File: src/rtl/bcd_multi_counter.sv
// Multi-digit BCD up/down counter; each digit has its own modulus, cascading in one cycle.
// count/roll/sat are registered (one edge); at_max/at_zero decode count combinationally.
module bcd_multi_counter #(
  parameter int                  DIGITS = 4,
  parameter logic [4*DIGITS-1:0] MAXV   = 16'h9999,
  parameter bit                  SAT    = 1'b0
) (
  input  logic                  clk,
  input  logic                  rst,
  input  logic                  clr,
  input  logic                  en,
  input  logic                  dir,
  input  logic                  load,
  input  logic [4*DIGITS-1:0]   load_val,
  output logic [4*DIGITS-1:0]   count,
  output logic                  roll,
  output logic                  sat,
  output logic                  at_max,
  output logic                  at_zero
);

  logic [4*DIGITS-1:0] count_q, count_d;
  logic                roll_q, roll_d;
  logic                sat_q, sat_d;

  logic [4*DIGITS-1:0] step_val;
  logic [4*DIGITS-1:0] load_clamped;
  logic                carry;
  logic                all_max;
  logic                limit;
  logic [3:0]          cur_dig;
  logic [3:0]          max_dig;
  logic [3:0]          ld_dig;

  // Ripple the step through the digits: digit i moves only when every lower digit
  // sat at its turnover value (MAX going up, 0 going down).
  always_comb begin
    step_val     = count_q;
    load_clamped = '0;
    carry        = 1'b1;
    all_max      = 1'b1;
    cur_dig      = '0;
    max_dig      = '0;
    ld_dig       = '0;
    for (int i = 0; i < DIGITS; i++) begin
      cur_dig = count_q[4*i +: 4];
      max_dig = MAXV[4*i +: 4];
      ld_dig  = load_val[4*i +: 4];
      if (carry) begin
        if (dir) step_val[4*i +: 4] = (cur_dig == max_dig) ? 4'd0 : cur_dig + 4'd1;
        else     step_val[4*i +: 4] = (cur_dig == 4'd0) ? max_dig : cur_dig - 4'd1;
      end
      carry = carry && (dir ? (cur_dig == max_dig) : (cur_dig == 4'd0));
      if (cur_dig != max_dig) all_max = 1'b0;
      load_clamped[4*i +: 4] = (ld_dig > max_dig) ? max_dig : ld_dig;
    end
  end

  assign limit = dir ? all_max : (count_q == '0);

  always_comb begin
    count_d = count_q;
    roll_d  = 1'b0;
    sat_d   = 1'b0;
    if (clr) begin
      count_d = '0;
    end else if (load) begin
      count_d = load_clamped;
    end else if (en) begin
      if (limit && SAT) begin
        sat_d = 1'b1;
      end else begin
        // At the limit the cascade itself yields all-zero (up) or MAXV (down).
        count_d = step_val;
        roll_d  = limit;
      end
    end
  end

  always_ff @(posedge clk) begin
    if (rst) begin
      count_q <= '0;
      roll_q  <= 1'b0;
      sat_q   <= 1'b0;
    end else begin
      count_q <= count_d;
      roll_q  <= roll_d;
      sat_q   <= sat_d;
    end
  end

  assign count   = count_q;
  assign roll    = roll_q;
  assign sat     = sat_q;
  assign at_max  = all_max;
  assign at_zero = (count_q == '0);

endmodule

File: config.mk
export PLATFORM = ihp-sg13g2
export DESIGN_NAME = bcd_multi_counter
export DESIGN_NICKNAME = d
export VERILOG_FILES = /design/src/rtl/bcd_multi_counter.sv
export SDC_FILE = /design/constraint.sdc
export NUM_CORES = 1
export LEC_CHECK = 0
export BUFFER_PORTS_ARGS = -buffer_cell sg13g2_buf_2
export CAP_MARGIN = 15
export CORE_ASPECT_RATIO = 1.25
export CORE_UTILIZATION = 35
export DETAILED_ROUTE_END_ITERATION = 10
export GPL_TIMING_DRIVEN = 0
export PLACE_DENSITY = 0.61
export SYNTH_ARGS = -nofsm -noshare
export SYNTH_HDL_FRONTEND = slang
export SYNTH_SLANG_ARGS = --single-unit
File: constraint.sdc
create_clock -name clk -period 1.9 [get_ports clk]
set_input_delay 0.095 -clock clk [delete_from_list [all_inputs] [get_ports clk]]
set_output_delay 0.095 -clock clk [all_outputs]
set_load 0.05 [all_outputs]
File: ihp-sg13g2_excerpts/config.mk
# Some lines of ihp-sg13g2/config.mk
# A value set with ?= is a default, which the design's own settings replace.
export DONT_USE_CELLS += \
sg13g2_lgcp_1 \
sg13g2_sighold \
sg13g2_slgcp_1 \
sg13g2_dfrbp_2
export CORE_MARGIN ?= 17.5
export PLACE_DENSITY ?= 0.65
export MIN_ROUTING_LAYER    ?= Metal2
export MAX_ROUTING_LAYER    ?= Metal5
File: ihp-sg13g2_excerpts/tech.lef
# Some lines of ihp-sg13g2/lef/sg13g2_tech.lef
LAYER Metal1
  TYPE ROUTING ;
  DIRECTION HORIZONTAL ;
  PITCH 0.42 ;
  WIDTH 0.16 ;
END Metal1
LAYER Metal2
  TYPE ROUTING ;
  DIRECTION VERTICAL ;
  PITCH 0.48 ;
  WIDTH 0.20 ;
END Metal2
LAYER Metal3
  TYPE ROUTING ;
  DIRECTION HORIZONTAL ;
  PITCH 0.42 ;
  WIDTH 0.20 ;
END Metal3
LAYER Metal4
  TYPE ROUTING ;
  DIRECTION VERTICAL ;
  PITCH 0.48 ;
  WIDTH 0.20 ;
END Metal4
LAYER Metal5
  TYPE ROUTING ;
  DIRECTION HORIZONTAL ;
  PITCH 0.42 ;
  WIDTH 0.20 ;
END Metal5
# Some lines of ihp-sg13g2/lef/sg13g2_stdcell.lef
SITE CoreSite
  CLASS CORE ;
  SIZE 0.48 BY 3.78 ;
END CoreSite
File: ihp-sg13g2_excerpts/setRC.tcl
# Some lines of ihp-sg13g2/setRC.tcl
# kohm/um and pF/um, for estimates until the routed wires are extracted.
set_layer_rc -layer Metal2 -resistance 2.53519E-03 -capacitance 1.69121E-04
set_layer_rc -layer Metal3 -resistance 1.54329E-03 -capacitance 1.82832E-04
set_layer_rc -layer Metal4 -resistance 6.31424E-04 -capacitance 1.66454E-04
set_layer_rc -layer Metal5 -resistance 6.84051E-04 -capacitance 8.57431E-05
set_wire_rc -signal -resistance 2.07259E-03 -capacitance 1.73072E-04
set_wire_rc -clock -resistance 2.48603E-03 -capacitance 1.44812E-04
File: ihp-sg13g2_excerpts/cells.lib
/* An excerpt, not the whole library; the values are those that the flow read. Cells: for some kinds
   of gate, the type with the most instances after synthesis (run 1). It also covers part of the
   worst setup path after synthesis (run 1). Some of that path's arcs have their delay table, with
   only the index points near the path's slews and loads. The other tables are samples, cut to their
   first index points. Other cells, attributes and tables are omitted. */
/* ihp-sg13g2/lib/sg13g2_stdcell_typ_1p20V_25C.lib */
library (sg13g2_stdcell_typ_1p20V_25C) {
  delay_model : table_lookup;
  capacitive_load_unit (1,pf);
  leakage_power_unit : "1pW";
  time_unit : "1ns";
  voltage_unit : "1V";
  nom_temperature : 25;
  nom_voltage : 1.2;
  operating_conditions (sg13g2_stdcell_typ_1p20V_25C) {
    process : 1;
    temperature : 25;
    voltage : 1.2;
  }
  power_lut_template (POWER_7x7ds1) {
    variable_1 : input_transition_time;
    variable_2 : total_output_net_capacitance;
  }
  lu_table_template (TIMING_DELAY_7x7ds1) {
    variable_1 : input_net_transition;
    variable_2 : total_output_net_capacitance;
  }
  power_lut_template (passive_POWER_7x1ds1) {
    variable_1 : input_transition_time;
  }
  cell (sg13g2_a221oi_1) {
    area : 14.5152;
    cell_leakage_power : 157.856;
    pin (Y) {
      direction : "output";
      function : "!((A1*A2)+(B1*B2)+C1)";
    }
    pin (A1) {
      direction : "input";
      capacitance : 0.00296655;
    }
    pin (A2) {
      direction : "input";
      capacitance : 0.00300247;
    }
    pin (B1) {
      direction : "input";
      capacitance : 0.00292453;
    }
    pin (B2) {
      direction : "input";
      capacitance : 0.00302059;
    }
    pin (C1) {
      direction : "input";
      capacitance : 0.0028559;
    }
  }
  cell (sg13g2_and3_1) {
    area : 12.7008;
    pin (X) {
      direction : "output";
      function : "(A*B*C)";
      timing () {
        related_pin : "C";
        timing_sense : positive_unate;
        timing_type : combinational;
        cell_rise (TIMING_DELAY_7x7ds1) {
          index_1 ("0.0186, 0.0966");
          index_2 ("0.001, 0.0234");
          values ( \
            "0.102966, 0.178324", \
            "0.132, 0.208011" \
          );
        }
      }
    }
    pin (A) {
      direction : "input";
      capacitance : 0.00253572;
    }
    pin (B) {
      direction : "input";
      capacitance : 0.00251441;
    }
    pin (C) {
      direction : "input";
      capacitance : 0.00252248;
    }
  }
  cell (sg13g2_dfrbpq_1) {
    area : 48.9888;
    cell_leakage_power : 510.516;
    pin (Q) {
      direction : "output";
      function : "IQ";
      timing () {
        related_pin : "CLK";
        timing_sense : non_unate;
        timing_type : rising_edge;
        cell_fall (TIMING_DELAY_7x7ds1) {
          index_1 ("0.0186, 0.0966, 0.174");
          index_2 ("0.039, 0.0648, 0.108");
          values ( \
            "0.243731, 0.300859, 0.396453", \
            "0.281603, 0.338701, 0.434144", \
            "0.306819, 0.363899, 0.459339" \
          );
        }
      }
    }
    pin (CLK) {
      direction : "input";
      capacitance : 0.00276968;
      internal_power () {
        rise_power (passive_POWER_7x1ds1) {
          index_1 ("0.0186, 0.0966");
          values ( \
            "0.0110468, 0.0106605" \
          );
        }
      }
    }
    pin (D) {
      direction : "input";
      capacitance : 0.00141962;
    }
    pin (RESET_B) {
      direction : "input";
      capacitance : 0.00508666;
    }
    ff (IQ,IQN) {
      clear : "RESET_B'";
      clocked_on : "CLK";
      next_state : "D";
    }
  }
  cell (sg13g2_mux2_1) {
    area : 18.144;
    pin (X) {
      direction : "output";
      function : "(!S*A0)+(S*A1)";
      timing () {
        related_pin : "A1";
        timing_sense : positive_unate;
        timing_type : combinational;
        cell_rise (TIMING_DELAY_7x7ds1) {
          index_1 ("0.6408, 1.263");
          index_2 ("0.001, 0.0234");
          values ( \
            "0.203497, 0.297555", \
            "0.258935, 0.371554" \
          );
        }
      }
    }
    pin (A0) {
      direction : "input";
      capacitance : 0.00278055;
    }
    pin (A1) {
      direction : "input";
      capacitance : 0.00288461;
    }
    pin (S) {
      direction : "input";
      capacitance : 0.00505031;
    }
  }
  cell (sg13g2_nand3_1) {
    area : 9.072;
    pin (Y) {
      direction : "output";
      function : "!(A*B*C)";
      timing () {
        related_pin : "C";
        timing_sense : negative_unate;
        timing_type : combinational;
        cell_fall (TIMING_DELAY_7x7ds1) {
          index_1 ("0.0966, 0.174");
          index_2 ("0.001, 0.0234");
          values ( \
            "0.0828929, 0.223763", \
            "0.099889, 0.250183" \
          );
        }
      }
    }
    pin (A) {
      direction : "input";
      capacitance : 0.00287977;
    }
    pin (B) {
      direction : "input";
      capacitance : 0.00300949;
    }
    pin (C) {
      direction : "input";
      capacitance : 0.00297917;
    }
  }
  cell (sg13g2_nor2_1) {
    area : 7.2576;
    cell_leakage_power : 82.9235;
    pin (Y) {
      direction : "output";
      function : "!(A+B)";
      timing () {
        related_pin : "A";
        timing_sense : negative_unate;
        timing_type : combinational;
        cell_rise (TIMING_DELAY_7x7ds1) {
          index_1 ("0.0186, 0.0966");
          index_2 ("0.001, 0.0234");
          values ( \
            "0.0419479, 0.172917", \
            "0.0656106, 0.20404" \
          );
        }
      }
    }
    pin (A) {
      direction : "input";
      capacitance : 0.00304068;
    }
    pin (B) {
      direction : "input";
      capacitance : 0.00291906;
    }
  }
  cell (sg13g2_o21ai_1) {
    area : 9.072;
    cell_leakage_power : 126.64;
    pin (Y) {
      direction : "output";
      function : "!((A1+A2)*B1)";
      internal_power () {
        related_pin : "B1";
        rise_power (POWER_7x7ds1) {
          index_1 ("0.0186, 0.0966, 0.174");
          index_2 ("0.001, 0.0234, 0.039");
          values ( \
            "0.00172614, 0.00224959, 0.00224182", \
            "0.00156982, 0.00200902, 0.00204874", \
            "0.00172095, 0.00186158, 0.00200056" \
          );
        }
      }
    }
    pin (A1) {
      direction : "input";
      capacitance : 0.00337155;
    }
    pin (A2) {
      direction : "input";
      capacitance : 0.0033406;
    }
    pin (B1) {
      direction : "input";
      capacitance : 0.00320963;
    }
  }
}
# Cells and area after synthesis (run 1), for the excerpt's cell types
synth_cell_usage:
  columns: ["cell", "count", "area_um2"]
  rows:
  - ["o21ai_1", 25, 226.8]
  - ["nor2_1", 21, 152.4]
  - ["dfrbpq_1", 17, 832.8]
  - ["a221oi_1", 12, 174.2]
  - ["nand3_1", 10, 90.7]
  - ["mux2_1", 4, 72.6]
  - ["and3_1", 3, 38.1]
  - ["types not in the excerpt (28)", 126, 1322.5]
  - ["all cells", 218, 2910.1]

# Worst setup path after synthesis (run 1), arc by arc
# OpenSTA, ideal clock, no wires.
synth_path_start:
  path_type: "reg2reg"
  launch_clock_arrival_ns: 0.0000
synth_path_arcs:
  columns: ["cell", "pins", "edge_in_out", "input_transition_ns", "fanout", "output_load_pF", "cell_delay_ns", "t_out_ns"]
  rows:
  - ["dfrbpq_1", "CLK -> Q", "rise -> fall", 0.0000, 2, 0.0584, 0.2777, 0.2777]
  - ["buf_8", "A -> X", "fall -> fall", 0.1830, 9, 0.0296, 0.1376, 0.4154]
  - ["nor2_1", "A -> Y", "fall -> rise", 0.0331, 3, 0.0122, 0.1123, 0.5277]
  - ["nand3_1", "C -> Y", "rise -> fall", 0.1187, 2, 0.0060, 0.1201, 0.6478]
  - ["nor4_1", "A -> Y", "fall -> rise", 0.0828, 2, 0.0529, 0.7515, 1.3993]
  - ["mux2_1", "A1 -> X", "rise -> rise", 0.9162, 1, 0.0026, 0.2352, 1.6346]
  - ["and3_1", "C -> X", "rise -> rise", 0.0655, 1, 0.0014, 0.1218, 1.7564]
synth_capture:
  t_arrival_ns: 1.7564
  required_ns: 1.7821
  setup_slack_ns: 0.0257

==> results of run 1 <==
## critical path, cell delays in order, from the launching register on
cell and delay [ns]:
sg13g2_dfrbpq_1 0.20, sg13g2_buf_8 0.08, sg13g2_buf_1 0.15, sg13g2_and2_2 0.16
sg13g2_a22oi_1 0.17, sg13g2_nor3_1 0.34, sg13g2_mux2_1 0.24, sg13g2_o21ai_1 0.08
## metal layers
layer   GRT usage [%]  part of all wire (%)  routed length (um)
Metal5              0                     0                   0
Metal4         0.1468                   2.3                 156
Metal3          9.045                    44                3007
Metal2          15.85                    54                3735
## cells in the mapped netlist, types with 4 or more instances
master / count
sg13g2_xnor2_1: 6
sg13g2_nor2b_1: 5
sg13g2_buf_8: 6
sg13g2_nor4_1: 6
sg13g2_nand4_1: 5
sg13g2_o21ai_1: 25
sg13g2_and2_1: 7
sg13g2_a22oi_1: 5
sg13g2_mux2_1: 4
sg13g2_a221oi_1: 12
sg13g2_a21oi_1: 9
sg13g2_nand3_1: 10
sg13g2_inv_1: 11
sg13g2_nand2_1: 11
sg13g2_nor3_1: 13
sg13g2_dfrbpq_1: 17
sg13g2_nor2_1: 21
sg13g2_nand2b_1: 6
sg13g2_a21o_1: 4
sg13g2_buf_1: 7
## area by class of cell
cell class / count / area share [%]
clock buffer: 5 / 2.008
multi-input combinational: 171 / 48.80
buffer: 17 / 6.627
clock inverter: 3 / 0.4518
inverter: 11 / 1.657
sequential: 17 / 23.04
tie: 18 / 3.614
timing repair buffer: 59 / 13.81
## power by group through the flow
stage / Combinational, mW / Clock [mW] / Sequential [mW]
final: 0.208 / 0.203 / 0.507
after global routing: 0.226 / 0.229 / 0.507
after CTS: 0.206 / 0.209 / 0.507
after detailed placement: 0.206 / 0 / 0.513
after global placement: 0.193 / 0 / 0.515
after floorplan: 0.119 / 0 / 0.535
## per-stage QoR
step	instance area (um2)	power, mW	worst slack [ns]
finish	3614	0.9179	0.3453
global route	3614	0.9629	0.2294
CTS	3614	0.9217	0.3556
detailed placement	3525	0.7184	0.3660
global placement	3380	0.7084	0.5217
floorplan	3026	0.6538	0.02569
## cell usage in the layout, fill, tap and decap left out, drive strengths merged, types with 6 or more instances in the layout
cell type	count
nor3	13
mux2	6
nor4	7
a21oi	9
dfrbpq	17
nor2	21
buf	81
and2	8
nand2	12
xnor2	6
o21ai	25
nand3	10
tiehi	17
nand2b	6
inv	14
a221oi	12
or2	6
## logic make-up after synthesis
kind of cell	count (synthesis)	share of synthesized area, %
mux	6	3.866
buf+inv	28	10.29
simple gates	101	32.05
compound gates	55	20.19
other cells	2	0.4988
flops	17	28.62
xor+xnor	9	4.489
## sequential cells by signal, indices dropped and copies added (netlist names)
signal  flops
count      16
roll        1
## final timing paths
check / end / start / cells past startpoint
worst max-delay path: count[10] / count[3] / 7
worst min-delay path: roll / en / 2
worst max register to register: count[10] / count[3] / 7
worst min register to register: count[3] / count[0] / 2
==> flow_summary.toml, run 1 <==
[outcome]
status = "finished clean"

[placed_design]
dpl.hpwl_um = 5524
io_buffer_count = 39
place_congestion = 0.5041
placed_cells_incl_taps = 293

[global_route]
grt_pass1_vias = 1823
grt.overflow.total = 0
grt_util_all_layers_pct = 6.044
pin_count_of_the_biggest_net_entering_global_routing = 9
grt_first_pass_wirelength_um = 10920
antenna_found_initial = 0

[yosys]
avgSynthCellArea_um2 = 13.35
netlist_area_um2 = 2910
syn-instance-count = 218
yosys.area.top_type = "sg13g2_dfrbpq_1"
synth_area_leaders = "sg13g2_dfrbpq_1, sg13g2_o21ai_1, sg13g2_a221oi_1, sg13g2_nor2_1, sg13g2_buf_8"
synth.top_cell.area_share_pct = 28.62
yosysUniqueCellTypes = 35
synth_ff_type = "sg13g2_dfrbpq_1"
seq_area_frac_synth_pct = 28.62
yosys_warnings = 1
synth_register_bits = 17

[pwr]
p_leak_nw = 283.3
switching_share_pct = 25.53
seq_power_share_pct = 55.2
power_density_cells_nw_per_um2 = 254.0
pwr-share-clk_pct = 22.2
cell_internal_pwr_uw = 683.3
power.ir.vdd_worst_uv = 1816
power.net_switching_uw = 234.3
combinationalPowerShare_pct = 22.6

[timing]
fin_worst_skew_ns = 0.005865
fin_worst_hold_slack_ns = 0.06664
grt_setup_unrepaired = "false"
final_period_minus_worst_setup_slack_ns = 1.555
portion_of_the_clock_cycle_consumed_by_the_worst_path_in_the_final_layout_pct = 81.83
setup_viol_count_final = 0
finalHoldViolCount = 0
maxSlewHeadroom_pct = 86.36
finalSetupTns_ns = 0
max_fanout_violation_count = 0
final_count_of_pins_violating_max_slew = 0
fmax_ghz = 0.6432
slew_at_the_pin_closest_to_its_max_slew_limit_ns = 0.3421

[floorplan]
well_tap_count = 0
die_width_um = 116.6
ios = 42
start_util_pct = 36.50
die_area_um2 = 15960
core-area_um2 = 7972
rows = 26
chipHeight_um = 137.0

[flow_run]
max-cap-violations = 0

[setup_path]
reg2reg_setup_slack_ns = 0.35
worst-endpoint-required_ns = 1.96
timing.setup.critical_path_class = "reg2reg"
critPathCaptureType = "register"
maximum_fanout_along_the_worst_path = 8
arrival_worst_endpoint_ns = 1.62
crit_path_start_kind = "register"

[clock_network]
ctsHoldBuffers = 0
cts_htree_levels = 2
clk_transition_reported_paths_ns = 0.05
cts-root-to-sink-buffers = 2
cts.sinks = 17
clk-insertion-delay-late_ns = 0.20
postCtsResizedCells = 0
cts_buffers = 5
clk_root_buffer_cell = "sg13g2_buf_4"
post-cts-setup-buffers = 0
cts_tree = "done"

[drt]
finalWirelength_um = 6899
drt_pre_antenna_iters = 4
avgViaCountPerCell = 5.907
dr_total_vias = 1778
detail_route.drc_violations = 0
postRouteAntennaNets = 0
routedWlPerCell_um = 22.92
drt_iter0_markers = 138

[finish]
final_core_utilization_pct = 45.33
seq_area_um2 = 832.8
drive_gt1_share_pct = 20.60
layout.filler_cells = 528
layoutNonFillerInstCount = 301
synthToLayoutAreaGrowth_pct = 24.19
footprint_of_the_multi_input_gates_um2 = 1764
fin_nets = 322
antenna-diode-count = 0

[min_path]
class_of_the_most_critical_hold_timing_path = "in2reg"
Note: power is estimated with default switching activity, not from simulation.
==> inputs of run 2 (changes only) <==
--- a/config.mk
+++ b/config.mk
@@ -11,7 +11,7 @@
 export CORE_UTILIZATION = 35
 export DETAILED_ROUTE_END_ITERATION = 10
 export GPL_TIMING_DRIVEN = 0
-export PLACE_DENSITY = 0.61
+export PLACE_DENSITY = 0.63
 export SYNTH_ARGS = -nofsm -noshare
 export SYNTH_HDL_FRONTEND = slang
 export SYNTH_SLANG_ARGS = --single-unit
==> constraint.sdc (replaced) <==
create_clock -name clk -period 1.3 [get_ports clk]
set_input_delay 0.065 -clock clk [delete_from_list [all_inputs] [get_ports clk]]
set_output_delay 0.065 -clock clk [all_outputs]
set_load 0.05 [all_outputs]
==> flow_summary.toml, run 2 (synthesized netlist as in run 1, its figures left out) <==
[finish]
synthToLayoutAreaGrowth_pct = 33.10
drive_gt1_share_pct = 28.62
fin_nets = 332
mostFrequentLayoutCells = "sg13g2_buf_2, sg13g2_buf_1, sg13g2_o21ai_1, sg13g2_nor2_1, sg13g2_tiehi"
most_common_cell_after_layout_fill_and_taps_aside = "sg13g2_buf_2"
design_area_um2 = 3874
final_core_utilization_pct = 48.59
largest_reg_flops = 16
antenna-diode-count = 0
layout.filler_cells = 512

[timing]
fin_worst_hold_slack_ns = 0.03780
fin_worst_skew_ns = 0.003737
portion_of_the_clock_cycle_consumed_by_the_worst_path_in_the_final_layout_pct = 96.29
fmax_ghz = 0.7989
maxSlewHeadroom_pct = 87.59
final_count_of_pins_violating_max_slew = 0
worst_slack_ns = 0.04821
final_period_minus_worst_setup_slack_ns = 1.252
finalSetupTns_ns = 0
finalHoldViolCount = 0
slew_at_the_pin_closest_to_its_max_slew_limit_ns = 0.3111
max_fanout_violation_count = 0
setup_viol_count_final = 0
grt_setup_unrepaired = "true"

[global_route]
antenna_found_initial = 0
grt_util_all_layers_pct = 6.297
grt_pass1_vias = 1849
pin_count_of_the_biggest_net_entering_global_routing = 9
grt.overflow.total = 0
grt_first_pass_wirelength_um = 11530

[outcome]
status = "finished clean"

[placed_design]
place_worst_setup_slack_ns = -0.2042
place_congestion = 0.4954
io_buffer_count = 39
dpl.hpwl_um = 5539
dpl-instance-area_um2 = 3585

[pwr]
power.ir.vdd_worst_uv = 2422
power_density_cells_nw_per_um2 = 356.2
p_leak_nw = 275.0
power.net_switching_uw = 348.6
combinationalPowerShare_pct = 24.3
seq_power_share_pct = 54.3
cell_internal_pwr_mw = 1.031
pwr-share-clk_pct = 21.4
switching_share_pct = 25.26

[drt]
drt_pre_antenna_iters = 4
dr_total_vias = 1849
detail_route.drc_violations = 0
finalWirelength_um = 7136
postRouteAntennaNets = 0
routedWlPerCell_um = 22.95
avgViaCountPerCell = 5.945
drt_iter0_markers = 161

[floorplan]
die_area_um2 = 15960
die_width_um = 116.6
ios = 42
rows = 26
well_tap_count = 0
start_util_pct = 36.50
chipHeight_um = 137.0
core-area_um2 = 7972

[clock_network]
cts_htree_levels = 2
cts_tree = "done"
clk_root_buffer_cell = "sg13g2_buf_4"
clk_transition_reported_paths_ns = 0.04
cts_buffers = 5
cts.sinks = 17
clk-insertion-delay-late_ns = 0.19
cts-root-to-sink-buffers = 2

[min_path]
class_of_the_most_critical_hold_timing_path = "in2reg"

[setup_path]
worst-endpoint-required_ns = 1.36
maximum_fanout_along_the_worst_path = 6
arrival_worst_endpoint_ns = 1.31
critical-path-top-delay-family = "simple AND/OR/NAND/NOR gates"
cp_num_buf_inv = 2
crit_path_start_kind = "register"
critical_path.slowest_cell = "sg13g2_dfrbpq_2"
max_stage_delay_ns = 0.21
critPathCaptureType = "register"
cp_cell_sequence = "buf_16, or3_1, a21o_1, nor4_2, buf_2, mux2_2, o21ai_1"
timing.setup.critical_path_class = "reg2reg"

[flow_run]
max-cap-violations = 0
-- run 2: final cells by class --
class                   count  area, um2  area share (%)
flip-flops and latches     17      856.4           22.11
tie cells                  18      130.6           3.372
plain buffers              14      183.3           4.731
multi-input cells         171       1796           46.37
repair buffers             72      758.4           19.58
clock inverters             3      16.33          0.4215
clock buffers               5      72.58           1.874
inverters                  11      59.88           1.546
-- run 2: what timing repair did --
item                                    4_1_cts  5_1_grt
setup buffers                                 4        9
endpoints found under the setup margin       12       14
pin swaps                                     5        8
hold buffers                                  0        0
gates resized for setup                      15        8
-- run 2: stage by stage --
| step | power [mW] | instances |
|---|---|---|
| 6_report | 1.380 | 311 |
| 2_1_floorplan | 0.9660 | 234 |
| 5_1_grt | 1.454 | 311 |
| 3_5_place_dp | 1.062 | 293 |
| 3_3_place_gp | 1.047 | 273 |
| 4_1_cts | 1.373 | 303 |
-- run 2: power groups by stage --
| stage | Combinational (mW) | Clock, mW | Sequential, mW |
|---|---|---|---|
| floorplan | 0.178 | 0 | 0.788 |
| global placement | 0.287 | 0 | 0.760 |
| detailed placement | 0.306 | 0 | 0.756 |
| CTS | 0.317 | 0.307 | 0.749 |
| global route | 0.366 | 0.338 | 0.750 |
| finish | 0.336 | 0.295 | 0.749 |
-- run 2: worst min-delay path, stage by stage --
cell            delay, ns
sg13g2_buf_2         0.06
sg13g2_nand2_1       0.03
sg13g2_o21ai_1       0.04
-- run 2: routing by layer --
layer | global-route usage, % | wire length [um]
Metal2 | 16.97 | 3721
Metal3 | 9.199 | 2972
Metal4 | 0 | 442
Metal5 | 0 | 0
-- run 2: final timing paths --
| check | cells past startpoint | start | end | slack, ns |
|---|---|---|---|---|
| worst max-delay path | 7 | count[4] | count[14] | 0.05 |
| worst min-delay path | 3 | load_val[9] | count[9] | 0.04 |
| worst min register to register | 2 | count[0] | count[0] | 0.37 |
| worst max register to register | 7 | count[4] | count[14] | 0.05 |
==> inputs of run 3 (changes only) <==
--- a/config.mk
+++ b/config.mk
@@ -8,10 +8,10 @@
 export BUFFER_PORTS_ARGS = -buffer_cell sg13g2_buf_2
 export CAP_MARGIN = 15
 export CORE_ASPECT_RATIO = 1.25
-export CORE_UTILIZATION = 35
+export CORE_UTILIZATION = 50
 export DETAILED_ROUTE_END_ITERATION = 10
 export GPL_TIMING_DRIVEN = 0
-export PLACE_DENSITY = 0.63
+export PLACE_DENSITY = 0.83
 export SYNTH_ARGS = -nofsm -noshare
 export SYNTH_HDL_FRONTEND = slang
 export SYNTH_SLANG_ARGS = --single-unit
==> flow_summary.toml, run 3 (synthesized netlist as in run 1, its figures left out) <==
[min_path]
worst_hold_path.endpoint = "roll"
class_of_the_most_critical_hold_timing_path = "in2reg"
hold-path-cell-count = 2
min_from = "en"

[pwr]
seq_power_share_pct = 54.3
switching_share_pct = 25.46
power_density_cells_nw_per_um2 = 354.3
pwr-share-clk_pct = 21.4
power.net_switching_uw = 351.3
cell_internal_pwr_mw = 1.028
power.ir.vdd_worst_uv = 3665
finalPower_mw = 1.380
combinationalPowerShare_pct = 24.3
p_leak_nw = 135.4

[timing]
grt_setup_unrepaired = "true"
final_period_minus_worst_setup_slack_ns = 1.280
slew_at_the_pin_closest_to_its_max_slew_limit_ns = 0.3069
max_fanout_violation_count = 0
finalSetupTns_ns = 0
finalHoldViolCount = 0
final_count_of_pins_violating_max_slew = 0
maxSlewHeadroom_pct = 87.76
fmax_ghz = 0.7813
worst_slack_ns = 0.02015
fin_worst_hold_slack_ns = 0.03641
setup_viol_count_final = 0
portion_of_the_clock_cycle_consumed_by_the_worst_path_in_the_final_layout_pct = 98.45
fin_worst_skew_ns = 0.004299

[global_route]
grt_first_pass_wirelength_um = 10890
antenna_found_initial = 0
grt_util_all_layers_pct = 7.773
grt_pass1_vias = 1849
grt.overflow.total = 0
pin_count_of_the_biggest_net_entering_global_routing = 9

[setup_path]
worst-endpoint-required_ns = 1.36
crit-reg2reg-launch = "count[4]"
maximum_fanout_along_the_worst_path = 6
timing.setup.critical_path_class = "reg2reg"
arrival_worst_endpoint_ns = 1.34
worst_r2r_path_depth = 7
r2r-end = "count[10]"
crit_path_start_kind = "register"
critPathCaptureType = "register"
reg2reg_setup_slack_ns = 0.02

[floorplan]
rows = 22
ios = 42
chipHeight_um = 120.3
die_area_um2 = 12420
core-area_um2 = 5628
well_tap_count = 0
start_util_pct = 51.71
die_width_um = 103.2

[finish]
largest_reg_flops = 16
fin_nets = 335
design_area_um2 = 3894
most_common_cell_after_layout_fill_and_taps_aside = "sg13g2_buf_2"
seq_area_um2 = 856.4
synthToLayoutAreaGrowth_pct = 33.79
final_core_utilization_pct = 69.18
layoutNonFillerInstCount = 314
drive_gt1_share_pct = 29.94
antenna-diode-count = 0
footprint_of_the_multi_input_gates_um2 = 1809
mostFrequentLayoutCells = "sg13g2_buf_2, sg13g2_buf_1, sg13g2_o21ai_1, sg13g2_nor2_1, sg13g2_tiehi"
layout.filler_cells = 288

[clock_network]
cts.sinks = 17
cts-root-to-sink-buffers = 2
cts_tree = "done"
clk_transition_reported_paths_ns = 0.04
clk-insertion-delay-late_ns = 0.19
cts_buffers = 5
clk_root_buffer_cell = "sg13g2_buf_4"
ctsHoldBuffers = 0
cts_htree_levels = 2

[placed_design]
place_congestion = 0.4990
io_buffer_count = 39
dpl-instance-area_um2 = 3585
placed_cells_incl_taps = 293
dpl.hpwl_um = 5078
place_worst_setup_slack_ns = -0.1949

[drt]
detail_route.drc_violations = 0
dr_total_vias = 1844
drt_iter0_markers = 135
finalWirelength_um = 6797
avgViaCountPerCell = 5.873
routedWlPerCell_um = 21.65
drt_pre_antenna_iters = 4
postRouteAntennaNets = 0

[outcome]
status = "finished clean"

[flow_run]
max-cap-violations = 0
-- run 3: changes by cell type in the layout (fill, tap and decap cells not counted), sizes merged --
cell | before | now
buf | 91 | 94
-- run 3: power by group through the flow --
stage / clock network, mW / logic (mW) / registers, mW
floorplan: 0 / 0.178 / 0.788
global placement: 0 / 0.282 / 0.759
detailed placement: 0 / 0.301 / 0.756
CTS: 0.298 / 0.318 / 0.747
global route: 0.320 / 0.367 / 0.751
finish: 0.295 / 0.335 / 0.750
-- run 3: layout make-up --
type                       instances  share of cell area (%)
clock buffer                       5                   1.864
multi-input combinational        171                   46.46
timing repair buffer              75                   19.66
buffer                            14                   4.706
tie                               18                   3.355
inverter                          11                   1.538
clock inverter                     3                  0.4194
sequential                        17                   21.99
-- run 3: metal layers --
metal	vias up	track usage [%]	routed length [um]	share of wire [%]
Metal5	-	0	0	0
Metal4	0	0.08137	415	6.1
Metal3	84	11.40	2899	43
Metal2	793	21.07	3481	51
Metal1	967	-	-	-
-- run 3: worst max-delay path, stage by stage, from the launching register on --
cell and delay, ns:
sg13g2_dfrbpq_2 0.21, sg13g2_buf_16 0.08, sg13g2_or3_1 0.14, sg13g2_a21o_1 0.14, sg13g2_buf_2 0.09, sg13g2_nor3_2 0.17
sg13g2_mux2_1 0.21, sg13g2_o21ai_1 0.09
-- run 3: how the worst max path moves through the flow --
stage	from	end	slack, ns	depth (start not counted)
after floorplan	count[2]	roll	-0.11	6
after global placement	count[3]	count[10]	0.00008	6
after detailed placement	count[3]	count[14]	-0.19	7
after CTS	count[3]	count[9]	-0.02	8
after global routing	count[4]	count[10]	-0.04	7
final	count[4]	count[10]	0.02	7
-- run 3: what timing repair did --
action	in CTS	in global routing
gates resized for setup	14	15
setup buffers	4	12
setup endpoints to repair	10	14
pin swaps	4	9
